`src/rtl/subtrator_serial.sv`:
```
// Bit-serial subtractor: R = A - B - Bin, one bit per clock, LSB first.
// A start in IDLE or DONE latches the operands. N SHIFT cycles follow. The last
// SHIFT edge enters DONE and loads R, Bout, Z and V together.
// done is a registered pulse one edge after DONE. It is high in the cycle
// after edge k+N+1 when start was accepted at edge k. The results are already
// stable by then and stay unchanged until the next DONE.
module subtrator_serial #(
   parameter int N = 8
) (
   input  logic         clk,
   input  logic         rst_n,
   input  logic         start,
   input  logic [N-1:0] A,
   input  logic [N-1:0] B,
   input  logic         Bin,
   output logic [N-1:0] R,
   output logic         Bout,
   output logic         Z,
   output logic         V,
   output logic         busy,
   output logic         done
);

   localparam int CW = $clog2(N + 1);

   typedef enum logic [1:0] {
      IDLE  = 2'd0,
      SHIFT = 2'd1,
      DONE  = 2'd2
   } state_t;

   state_t         state_q, state_d;
   logic [N-1:0]   a_q, a_d;
   logic [N-1:0]   b_q, b_d;
   logic [N-1:0]   res_q, res_d;
   logic           brw_q, brw_d;
   logic [CW-1:0]  cnt_q, cnt_d;
   // Operand sign bits, kept because the shift registers lose them.
   logic           a_msb_q, a_msb_d;
   logic           b_msb_q, b_msb_d;
   logic [N-1:0]   r_q, r_d;
   logic           bout_q, bout_d;
   logic           z_q, z_d;
   logic           v_q, v_d;
   logic           done_q, done_d;

   // One full-subtractor slice on the current LSBs.
   logic           a0, b0, diff_bit, brw_next;
   logic [N-1:0]   res_shifted;

   assign a0          = a_q[0];
   assign b0          = b_q[0];
   assign diff_bit    = a0 ^ b0 ^ brw_q;
   assign brw_next    = (~a0 & b0) | (~(a0 ^ b0) & brw_q);
   assign res_shifted = {diff_bit, res_q[N-1:1]};

   // Next-state, datapath and result-register logic.
   always_comb begin
      state_d = state_q;
      a_d     = a_q;
      b_d     = b_q;
      res_d   = res_q;
      brw_d   = brw_q;
      cnt_d   = cnt_q;
      a_msb_d = a_msb_q;
      b_msb_d = b_msb_q;
      r_d     = r_q;
      bout_d  = bout_q;
      z_d     = z_q;
      v_d     = v_q;
      done_d  = (state_q == DONE);

      case (state_q)
         IDLE, DONE: begin
            if (start) begin
               a_d     = A;
               b_d     = B;
               brw_d   = Bin;
               a_msb_d = A[N-1];
               b_msb_d = B[N-1];
               res_d   = '0;
               cnt_d   = '0;
               state_d = SHIFT;
            end else if (state_q == DONE) begin
               state_d = IDLE;
            end
         end
         SHIFT: begin
            res_d = res_shifted;
            a_d   = {1'b0, a_q[N-1:1]};
            b_d   = {1'b0, b_q[N-1:1]};
            brw_d = brw_next;
            cnt_d = cnt_q + CW'(1);
            if (cnt_q == CW'(N - 1)) begin
               state_d = DONE;
               r_d     = res_shifted;
               bout_d  = brw_next;
               z_d     = ~|res_shifted;
               v_d     = (a_msb_q != b_msb_q) && (res_shifted[N-1] != a_msb_q);
            end
         end
         default: state_d = IDLE;
      endcase
   end

   // State and register update with asynchronous clear.
   always_ff @(posedge clk or negedge rst_n) begin
      if (!rst_n) begin
         state_q <= IDLE;
         a_q     <= '0;
         b_q     <= '0;
         res_q   <= '0;
         brw_q   <= 1'b0;
         cnt_q   <= '0;
         a_msb_q <= 1'b0;
         b_msb_q <= 1'b0;
         r_q     <= '0;
         bout_q  <= 1'b0;
         z_q     <= 1'b0;
         v_q     <= 1'b0;
         done_q  <= 1'b0;
      end else begin
         state_q <= state_d;
         a_q     <= a_d;
         b_q     <= b_d;
         res_q   <= res_d;
         brw_q   <= brw_d;
         cnt_q   <= cnt_d;
         a_msb_q <= a_msb_d;
         b_msb_q <= b_msb_d;
         r_q     <= r_d;
         bout_q  <= bout_d;
         z_q     <= z_d;
         v_q     <= v_d;
         done_q  <= done_d;
      end
   end

   assign R    = r_q;
   assign Bout = bout_q;
   assign Z    = z_q;
   assign V    = v_q;
   assign busy = (state_q == SHIFT);
   assign done = done_q;

endmodule

```
`config.mk`:
```
export PLATFORM = asap7
export DESIGN_NAME = subtrator_serial
export DESIGN_NICKNAME = d
export VERILOG_FILES = /design/src/rtl/subtrator_serial.sv
export SDC_FILE = /design/constraint.sdc
export NUM_CORES = 1
export LEC_CHECK = 0
export ABC_CLOCK_PERIOD_IN_PS = 750
export BUFFER_PORTS_ARGS = -buffer_cell BUFx2_ASAP7_75t_R
export CORE_MARGIN = 2.5
export CORE_UTILIZATION = 40
export CORNER = WC
export CTS_CLUSTER_DIAMETER = 40
export DETAILED_ROUTE_END_ITERATION = 12
export PLACE_DENSITY_LB_ADDON = 0.08
export RECOVER_POWER = 25
export SLEW_MARGIN = 15
export SYNTH_ARGS = -nofsm -noshare
export SYNTH_HDL_FRONTEND = slang
export SYNTH_SLANG_ARGS = --single-unit
```
`constraint.sdc`:
```
# times in ps, capacitances in fF
create_clock -name clk -period 750 [get_ports clk]
set_input_delay 0 -clock clk [delete_from_list [all_inputs] [get_ports clk]]
set_output_delay 0 -clock clk [all_outputs]
set_load 2 [all_outputs]
```
After elaboration in Yosys (flattened, before gate mapping)
Cells that the tools add are included.
{ "classes": {"mux": 14, "bitwise_logic": 7, "n_reduce_logical": 10, "n_addsub": 1, "n_eq_ne": 8} }
{ "ops": {"columns": ["operator", "n"], "rows": [
  ["one-hot mux 8 bit (2 select lines)", 3],
  ["two-way mux 8 bit", 3],
  ["one-hot mux 4 bit (2 select lines)", 1],
  ["AND reduction 2 bit", 4],
  ["OR reduction 8 bit", 1],
  ["two-way mux 2 bit", 3],
  ["adder 4 x 1 -> 4 bit, second input constant", 1],
  ["equality test 4 x 3 -> 1 bit, second input constant", 1],
  ["two-way mux 4 bit", 1],
  ["one-hot mux 2 bit (2 select lines)", 1],
  ["!= test 3 bit, second input constant", 1],
  ["bitwise AND 1 bit", 2],
  ["equality test 2 x 1 -> 1 bit, second input constant", 1],
  ["equality test 2 bit, second input constant", 1],
  ["logical NOT 2 bit", 1],
  ["!= test 1 bit", 2],
  ["!= test 2 x 1 -> 1 bit, second input constant", 1],
  ["!= test 2 bit, second input constant", 1],
  ["NOT 1 bit", 2],
  ["one-hot mux 1 bit (2 select lines)", 1],
  ["nonzero test 2 bit", 1],
  ["OR reduction 2 bit", 1],
  ["XOR 1 bit", 2],
  ["logical AND 1 bit", 1],
  ["3 further kinds", 3]
]} }
{ "totals": {"elab_cells": 53, "register_bits": 45, "output_inout_bits": 13, "inputBits": 20} }

Depth between registers and ports, before layout
Gate-level depths: netlist of the first run.
{ "depth": {"depth_word": 5, "depth_mapped": 7, "depth_no_buf": 6} }

Worst setup path after synthesis of the first run
No wires, ideal clock.
{ "synth_timing": {"path_kind": "reg2reg", "from": "reg a_q[0]", "to": "reg z_q (netlist: Z)", "synth_period_minus_slack_ps": 379.0, "slack_ps": 371.0, "setup_time_ps": 34.0, "required_time_ps": 716.0, "path_buffers": 0, "path_stages_with_launch": 6, "t_arrival_ps": 345.0, "path_cell_list": "DFFASRHQNx1 FAx1 INVx1 AND4x1 AND3x1 AO21x2"} }
{ "synth_via": {"elab_chain_cells": 4} }
{ "synth_lines": {"columns": ["item", "line_no", "source"], "rows": [
  ["from (decl)", "33", "logic [N-1:0] a_q, a_d;"],
  ["from (signal assigned)", "110", "a_q <= '0;"],
  ["from (signal assigned)", "124", "a_q <= a_d;"],
  ["XOR 1 bit (2 in series)", "53", "assign diff_bit = a0 ^ b0 ^ brw_q;"],
  ["via diff_bit", "48", "logic a0, b0, diff_bit, brw_next;"],
  ["OR reduction 8 bit", "98", "z_d = ~|res_shifted;"],
  ["logical NOT 1 bit", "98", null],
  ["to (signal assigned)", "133", "z_q <= z_d;"],
  ["to (decl)", "43", "logic z_q, z_d;"]
]} }
The timed path passes the listed nets, and every way through them passes these cells.
A chain may end at the register's enable or synchronous reset.

Worst setup path in the final report of the first run
{ "layout_timing": {"from": "reg state_q[1]", "to": "reg v_q (netlist: V)"} }
{ "layout_via": {"elab_chain_cells": 2} }
{ "layout_lines": {"columns": ["item", "line_no", "source"], "rows": [
  ["from (decl)", "32", "state_t state_q, state_d;"],
  ["from (signal assigned)", "123", "state_q <= state_d;"],
  ["equality test 2 x 1 -> 1 bit", "73", "case (state_q)"],
  ["AND reduction 2 bit (no source line)", null, null],
  ["to (signal assigned)", "134", "v_q <= v_d;"],
  ["to (decl)", "44", "logic v_q, v_d;"]
]} }
Every way passes these cells.

==> out/qor.yml, run 1 <==
timing:
  max_slew_margin_pct: 43.2
  setup_viol: 0
  fin_worst_skew_ps: 8.61
  fin_crit_ps: 483
  rsz0062_at_grt: "false"
  timing.setup.tns_ps: 0
  maxSlewViolCount: 0
  hold_viol: 0
  worst_pin_slew_ps: 182
  hold_ws_ps: 13.9
  setup_ws_ps: 267
  timing.final.crit_share_pct: 64.5
  max_freq_mhz: 2070
placement:
  gp_congestion: 0.535
  dpl.cell_count: 308
  placed_area_um2: 33.8
  preCtsSetupSlack_ps: 277
  io_buffers: 32
  dpl.hpwl_um: 402
power:
  cellPowerDensity_nw_per_um2: 6580
  leakage_nw: 315
  power_frac_clock_pct: 10.9
  p_int_mw: 0.157
  power.switching_mw: 0.0914
  switching_share_pct: 36.8
  power_frac_seq_pct: 43.0
  p_comb_share_pct: 46.1
  ir_worst_vdd_mv: 1.41
synth:
  ys_seq_area_share_pct: 58.1
  synth_fa_ha_area_share_pct: 0.711
  netlist.area_leader.share_pct: 58.1
  synth_area_leaders: "DFFASRHQNx1 58%, AO21x1 6.4%, AO32x1 5.7%"
  ys_warn_count: 1
  synthXorXnorAreaFrac_pct: 0
  netlist_instances: 181
  synthDistinctLibCells: 28
  synth_comb_area_leader: "compound AO/OA/AOI/OAI gates"
  synthSimpleGateAreaFrac_pct: 10.2
  synth-seq-cells: 44
  syn_avg_cell_area_um2: 0.159
  synth_compound_area_share_pct: 21.8
  yosys.area.top_type: "DFFASRHQNx1"
  netlist_area_um2: 28.7
cts:
  path_clk_slew_ps: 59
  cts_resized: 0
  cts_hold_buf: 45
  postCtsSetupRepairBufs: 0
  root_buffer: "BUFx2"
  cts_tree: "built"
  clk_latency_ps: 81
  clockBufferDepth: 2
  htree_levels: 2
  cts_made_buffers: 5
  clkSinkCount: 44
detailed_routing:
  drtIter0Drc: 62
  drc: 0
  routed_via_density: 5.61
  wl_um: 549
  routedWlPerCell_um: 1.53
  drtPass1Iterations: 2
  vias: 2019
  ant_nets: 0
setup_path:
  end_kind: "register"
  crit_fanout: 21
  startpoint: "state_q[1]"
  r2r.worst_path.cells: 5
  critPathArrivalTime_ps: 537
  worstSetupStartpointType: "register"
  reg2reg_from: "state_q[1]"
  endpoint: "V"
  crit_type: "register to register"
  r2r-end: "V"
  worstPathRequired_ps: 803
  rrSetupSlack_ps: 267
layout:
  n_fill_cell: 390
  syn2layout_area_growth_pct: 31.5
  finalNonFillerCells: 360
  nets: 321
  final_layout_size_suffix_gt1_share_pct: 35.7
  antenna_cells: 0
  final_cell_mix: "84 x BUFx2, 44 x DFFASRHQNx1, 44 x TIEHIx1"
  final_common_cell: "BUFx2"
  fin_area_um2: 37.7
die:
  start_util_pct: 42.1
  fp.dieH_um: 13.5
  design.core.area_um2: 68.2
  dieArea_um2: 181
  die_x_um: 13.5
  rows: 30
  num_io_pins: 33
run_status:
  status: "finished, final reports clean"
hold_path:
  min_path_type: "input pin to async pin"
global_route:
  grt_pass1_vias: 1962
  grt.total_usage_pct: 3.89
  grt_overflow_total: 0
  grt_pass1_wl_um: 918
  grt_max_degree: 27
run:
  cap_viol_max_count: 0
power groups by stage:
| stage | Sequential, mW | Combinational [mW] | Clock, mW |
|---|---|---|---|
| after floorplan | 0.106 | 0.0946 | 0 |
| after global routing | 0.109 | 0.123 | 0.0292 |
| after global placement | 0.109 | 0.109 | 0 |
| final | 0.107 | 0.115 | 0.0270 |
| after detailed placement | 0.109 | 0.110 | 0 |
| after CTS | 0.107 | 0.116 | 0.0275 |
worst min path at each step:
stage               startpoint  endpoint  slack (ps)  cells after the start
finish                   rst_n      R[1]          14                      5
global route              B[2]    b_q[2]           9                      5
CTS                       B[1]    b_q[1]          13                      5
detailed placement       rst_n      Bout          26                      1
global placement         rst_n      R[1]          26                      1
floorplan                rst_n      Bout         -28                      0
worst max-delay path: stages, from the launching register on:
cell and delay [ps]:
DFFASRHQNx1 172, NAND2x2 99, OR2x6 63, INVx4 30, OA211x2 70, AOI21x1 20
synth_stat cells:
master and instances:
BUFx4f 1, FAx1 1, NAND2x1 10, AND2x2 5, OAI22x1 7, OR4x1 2, NOR2x1 4, OA21x2 9
OA211x2 1, INVx2 2, AO32x1 14, AO221x1 2, AND3x1 4, TIEHIx1 1, INVx1 34, AND4x1 2
DFFASRHQNx1 44, OR3x1 2, BUFx12f 1, INVx4 1, BUFx2 5, BUFx3 2, NAND2x2 1, OR2x6 1
AO21x1 21, OAI21x1 1, AO21x2 2, AOI21x1 1
per-stage QoR:
| step | total power, mW | utilization (%) |
|---|---|---|
| after floorplan | 0.201 | - |
| after global placement | 0.217 | 49.6 |
| after detailed placement | 0.218 | 49.6 |
| after CTS | 0.250 | 55.3 |
| after global routing | 0.261 | 55.3 |
| final | 0.248 | 55.3 |
kinds of logic after synthesis:
family	after synthesis
compound gates	58
fa+ha+maj	1
buf+inv	46
flops	44
other cells	1
simple gates	31
metal layers:
| metal | GRT usage, % | routed length (um) | vias up |
|---|---|---|---|
| M7 | 0 | 0 | - |
| M4 | 1.88 | 49 | 26 |
| M6 | 0 | 0 | 0 |
| M2 | 8.08 | 212 | 1116 |
| M1 | - | - | 798 |
| M3 | 7.49 | 257 | 79 |
| M5 | 1.58 | 30 | 0 |
final cells by class:
cell class | instances | area (um^2) | area share (%)
Sequential cell | 44 | 16.7 | 44.2
Clock buffer | 7 | 0.642 | 1.70
Timing Repair Buffer | 78 | 5.69 | 15.1
Tap cell | 60 | 1.75 | 4.63
Inverter | 37 | 1.69 | 4.48
Tie cell | 44 | 1.92 | 5.10
Multi-Input combinational cell | 90 | 9.37 | 24.8
flip-flops by register name, summed over array words and instances (netlist names):
signal	cells
Bout	1
R	8
V	1
Z	1
a_msb_q	1
a_q	8
b_msb_q	1
b_q	8
brw_q	1
cnt_q	4
done	1
res_q	7
state_q	2
Note: power is estimated with default switching activity, not from simulation.
==> inputs of run 2 (changes only) <==
- ABC_CLOCK_PERIOD_IN_PS: 750 -> 440
- clock period: 750 -> 440 ps (I/O delays scaled with it)
==> run 2 against run 1 <==
Net effect: critical path type unchanged; largest power group unchanged; clock power rose by 76%; power increased by 73%; via count grew 3.2%.
==> out/qor.yml, run 2 (synthesis results as in run 1) <==
layout:
  fin_area_um2: 38.2  # was 37.7 um^2
  finalNonFillerCells: 367  # was 360
  n_fill_cell: 392  # was 390
  syn2layout_area_growth_pct: 33.2  # was 31.5%
  nets: 327  # was 321
  final_cell_mix: "90 x BUFx2, 44 x DFFASRHQNx1, 44 x TIEHIx1"  # was 84 x BUFx2, 44 x DFFASRHQNx1, 44 x TIEHIx1
  final_common_cell: "BUFx2"  # unchanged
  final_layout_size_suffix_gt1_share_pct: 37.1  # was 35.7%
  final_util_pct: 56.0  # was 55.3%
  antenna_cells: 0  # unchanged
cts:
  clkSinkCount: 44  # unchanged
  cts_hold_buf: 46  # was 45
  path_clk_slew_ps: 60  # was 59 ps
  cts_resized: 0  # unchanged
  postCtsSetupRepairBufs: 0  # unchanged
  cts_made_buffers: 5  # unchanged
  clockBufferDepth: 2  # unchanged
  htree_levels: 2  # unchanged
  root_buffer: "BUFx2"  # unchanged
  cts_tree: "built"  # unchanged
  clk_latency_ps: 82  # was 81 ps
setup_path:
  critPathArrivalTime_ps: 471  # was 537 ps
  worstSetupStartpointType: "register"  # unchanged
  worstPathRequired_ps: 498  # was 803 ps
  crit_fanout: 3  # was 21
  end_kind: "register"  # unchanged
  crit_type: "register to register"  # unchanged
timing:
  max_slew_margin_pct: 43.8  # was 43.2%
  timing.final.crit_share_pct: 93.9  # was 64.5%
  hold_ws_ps: 13.1  # was 13.9 ps
  setup_ws_ps: 26.9  # was 267 ps
  setup_viol: 0  # unchanged
  fin_worst_skew_ps: 8.34  # was 8.61 ps
  max_freq_mhz: 2420  # was 2070 MHz
  timing.setup.tns_ps: 0  # unchanged
  worst_pin_slew_ps: 180  # was 182 ps
  rsz0062_at_grt: "false"  # unchanged
  fin_crit_ps: 413  # was 483 ps
  maxSlewViolCount: 0  # unchanged
  hold_viol: 0  # unchanged
global_route:
  grt.total_usage_pct: 4.10  # was 3.89%
  use_m4_pct: 2.17  # was 1.88%
  use_m2_pct: 8.28  # was 8.08%
  gr-max-usage-layer: "M2"  # unchanged
  grt_max_degree: 28  # was 27
  grt_pass1_wl_um: 957  # was 918 um
  grt_overflow_total: 0  # unchanged
  m3_usage_pct: 8.19  # was 7.49%
  grt_pass1_vias: 1938  # was 1962
power:
  cellPowerDensity_nw_per_um2: 11300  # was 6580 nW/um^2
  leakage_nw: 323  # was 315 nW
  ir_worst_vdd_mv: 2.62  # was 1.41 mV
  total_power_mw: 0.431  # was 0.248 mW
hold_path:
  min_path_type: "input pin to register"  # was input pin to async pin
die:
  rows: 30  # unchanged
  start_util_pct: 42.1  # unchanged
  die_x_um: 13.5  # unchanged
  design.core.area_um2: 68.2  # unchanged
  num_io_pins: 33  # unchanged
  fp.dieH_um: 13.5  # unchanged
  dieArea_um2: 181  # unchanged
detailed_routing:
  drc: 0  # unchanged
  vias: 2084  # was 2019
  drtIter0Drc: 73  # was 62
  ant_nets: 0  # unchanged
  routedWlPerCell_um: 1.62  # was 1.53 um
  wl_um: 593  # was 549 um
  drtPass1Iterations: 4  # was 2
  routed_via_density: 5.68  # was 5.61
placement:
  placed_area_um2: 34.2  # was 33.8 um^2
  dpl.cell_count: 313  # was 308
  dpl.hpwl_um: 403  # was 402 um
  io_buffers: 32  # unchanged
  preCtsSetupSlack_ps: 36.8  # was 277 ps
  gp_congestion: 0.536  # was 0.535
run_status:
  status: "finished, final reports clean"  # unchanged
run:
  cap_viol_max_count: 0  # unchanged
[run 2: path summary, 6_finish.rpt]
check / startpoint / to / slack [ps] / cells after the start
worst max-delay path: b_q[0] / Z / 27 / 6
max in group asynchronous: rst_n / b_q[7] / 355 / 5
worst min register to register: V / V / 86 / 1
min in group asynchronous: rst_n / res_q[5] / 30 / 5
worst max register to register: b_q[0] / Z / 27 / 6
worst min-delay path: A[5] / a_q[5] / 13 / 5
[run 2: worst max-delay path, stage by stage (launching register included)]
cell	delay [ps]
DFFASRHQNx1	97
INVx1	31
FAx1	102
INVx1	46
AND4x1	52
AND3x1	37
AO21x2	24
[run 2: layout make-up]
| cell class | instances | area (um^2) | area share (%) |
|---|---|---|---|
| clock inverter | 1 | 0.0875 | 0.229 |
| tie | 44 | 1.92 | 5.03 |
| multi-input combinational | 90 | 9.37 | 24.5 |
| clock buffer | 7 | 0.612 | 1.60 |
| tap | 60 | 1.75 | 4.57 |
| sequential | 44 | 16.7 | 43.6 |
| timing repair buffer | 84 | 6.12 | 16.0 |
| inverter | 37 | 1.69 | 4.42 |
[run 2: routing by layer]
layer  wire length, um  vias to the layer above
M7                   0                        -
M6                   0                        0
M5                  25                        0
M4                  62                       23
M3                 295                      118
M2                 210                     1132
M1                   -                      811
[run 2: power breakdown]
part           leakage [nW]  switching [mW]  total [mW]  internal (mW)
Clock                  10.4          0.0296      0.0474         0.0178
Combinational           212           0.106       0.205         0.0995
Sequential              100          0.0256       0.178          0.152
Total                   323           0.161       0.431          0.270
==> inputs of run 3 (changes only) <==
- PLACE_DENSITY: not set -> 0.74
- PLACE_DENSITY_LB_ADDON: 0.08 -> not set
==> run 3 against run 2 <==
Net effect: non-clock buffer count rose by 3; via count rose by 5.2%; combinational power rose by 2%; maximum frequency rose by 0.82%; die area did not move; clock power fell by 6.1%; largest power group unchanged.
==> out/qor.yml, run 3 (synthesis results as in run 1) <==
cts:
  clk_latency_ps: 86  # was 82 ps
  root_buffer: "BUFx2"  # unchanged
  cts_tree: "built"  # unchanged
  clkSinkCount: 44  # unchanged
  cts_made_buffers: 5  # unchanged
  clockBufferDepth: 2  # unchanged
  path_clk_slew_ps: 70  # was 60 ps
  htree_levels: 2  # unchanged
  cts_resized: 0  # unchanged
placement:
  dpl.hpwl_um: 419  # was 403 um
  gp_congestion: 0.540  # was 0.536
  dpl.cell_count: 316  # was 313
  preCtsSetupSlack_ps: 37.8  # was 36.8 ps
  placed_area_um2: 34.4  # was 34.2 um^2
  io_buffers: 32  # unchanged
die:
  start_util_pct: 42.1  # unchanged
  num_io_pins: 33  # unchanged
  fp.dieH_um: 13.5  # unchanged
  rows: 30  # unchanged
  die_x_um: 13.5  # unchanged
  design.core.area_um2: 68.2  # unchanged
  dieArea_um2: 181  # unchanged
timing:
  setup_viol: 0  # unchanged
  worst_pin_slew_ps: 167  # was 180 ps
  max_slew_margin_pct: 48.0  # was 43.8%
  rsz0062_at_grt: "false"  # unchanged
  max_freq_mhz: 2440  # was 2420 MHz
  setup_ws_ps: 30.3  # was 26.9 ps
  fin_crit_ps: 410  # was 413 ps
  hold_ws_ps: 9.62  # was 13.1 ps
  maxSlewViolCount: 0  # unchanged
  fin_worst_skew_ps: 10.3  # was 8.34 ps
  timing.setup.tns_ps: 0  # unchanged
  timing.final.crit_share_pct: 93.1  # was 93.9%
  hold_viol: 0  # unchanged
run_status:
  status: "finished, final reports clean"  # unchanged
detailed_routing:
  routed_via_density: 5.93  # was 5.68
  drtPass1Iterations: 4  # unchanged
  wl_um: 606  # was 593 um
  vias: 2193  # was 2084
  drtIter0Drc: 84  # was 73
  ant_nets: 0  # unchanged
  routedWlPerCell_um: 1.64  # was 1.62 um
  drc: 0  # unchanged
power:
  leakage_nw: 325  # was 323 nW
  power.switching_mw: 0.167  # was 0.161 mW
  power_frac_seq_pct: 41.2  # was 41.3%
  p_int_mw: 0.266  # was 0.270 mW
  ir_worst_vdd_mv: 2.69  # was 2.62 mV
  power_frac_clock_pct: 10.3  # was 11.0%
  switching_share_pct: 38.4  # was 37.3%
  cellPowerDensity_nw_per_um2: 11300  # about the same
  p_comb_share_pct: 48.5  # was 47.7%
  total_power_mw: 0.433  # was 0.431 mW
hold_path:
  min_to: "b_q[1]"  # was a_q[5]
  hold_depth: 5  # unchanged
  min-delay-start: "B[1]"  # was A[5]
  min_path_type: "input pin to register"  # unchanged
setup_path:
  path_cells: "INVx1, FAx1, INVx1, AND4x1, AND3x1, AO21x2"  # unchanged
  r2r.worst_path.cells: 6  # unchanged
  critPathArrivalTime_ps: 480  # was 471 ps
  rrSetupSlack_ps: 30  # was 27 ps
  cpMostUsedCell: "INVx1"  # unchanged
  reg2reg_from: "b_q[0]"  # unchanged
  crit_fanout: 3  # unchanged
  r2r-end: "Z"  # unchanged
  worstSetupStartpointType: "register"  # unchanged
  crit_type: "register to register"  # unchanged
  path_delay_family: "adder cells"  # unchanged
  cpPeakStageDelay_ps: 102  # about the same
  cp_slowest_cell: "FAx1"  # unchanged
  cp.depth: 6  # unchanged
  end_kind: "register"  # unchanged
  timing.critical_path.buf_inv: 2  # unchanged
  worstPathRequired_ps: 510  # was 498 ps
global_route:
  grt.total_usage_pct: 4.19  # was 4.10%
  grt_pass1_wl_um: 991  # was 957 um
  grt_max_degree: 27  # was 28
  grt_pass1_vias: 2081  # was 1938
  grt_overflow_total: 0  # unchanged
layout:
  antenna_cells: 0  # unchanged
  final_common_cell: "BUFx2"  # unchanged
  final_util_pct: 56.3  # was 56.0%
  finalNonFillerCells: 370  # was 367
  fin_area_um2: 38.4  # was 38.2 um^2
  final_cell_mix: "92 x BUFx2, 44 x DFFASRHQNx1, 44 x TIEHIx1"  # was 90 x BUFx2, 44 x DFFASRHQNx1, 44 x TIEHIx1
  final_layout_size_suffix_gt1_share_pct: 37.7  # was 37.1%
  syn2layout_area_growth_pct: 33.8  # was 33.2%
  nets: 330  # was 327
run:
  cap_viol_max_count: 0  # unchanged
-- run 3: cell types whose count changed in the layout (fill, tap and decap cells not counted), sizes merged --
cell / delta
BUF: +1
INV: +2
-- run 3: final cells by class --
type                       instances  area, um^2
fill                             335        29.8
timing repair buffer              87        6.34
tap                               60        1.75
multi-input combinational         90        9.37
tie                               44        1.92
sequential                        44        16.7
clock buffer                       5       0.365
clock inverter                     3       0.277
inverter                          37        1.69
-- run 3: worst max-delay path by stage --
stage,from,to
after floorplan,a_q[0],Z
after global placement,b_q[0],Z
after detailed placement,b_q[0],Z
after CTS,b_q[0],Z
after global routing,b_q[0],Z
final,b_q[0],Z
-- run 3: worst reg2reg max path, stage delays in order (launching register included) --
cell and delay [ps]:
DFFASRHQNx1 99, INVx1 32, FAx1 103, INVx1 46
AND4x1 51, AND3x1 37, AO21x2 25
-- run 3: what timing repair did --
action	in CTS	in global routing
setup buffers	0	0
endpoints found under the hold margin	47	0
hold buffers	46	0
-- run 3: layer usage --
| layer | vias up | GRT usage (%) | routed length (um) |
|---|---|---|---|
| M1 | 817 | - | - |
| M2 | 1174 | 8.01 | 188 |
| M3 | 166 | 9.02 | 322 |
| M4 | 34 | 1.03 | 53 |
| M5 | 2 | 2.21 | 42 |
| M6 | 0 | 0 | 0 |
| M7 | - | 0 | 0 |
-- run 3: power by group through the flow --
stage | Sequential (mW) | Clock [mW] | Combinational [mW]
global route | 0.181 | 0.0477 | 0.222
global placement | 0.180 | 0 | 0.196
CTS | 0.178 | 0.0452 | 0.209
floorplan | 0.181 | 0 | 0.161
finish | 0.179 | 0.0445 | 0.210
detailed placement | 0.181 | 0 | 0.198
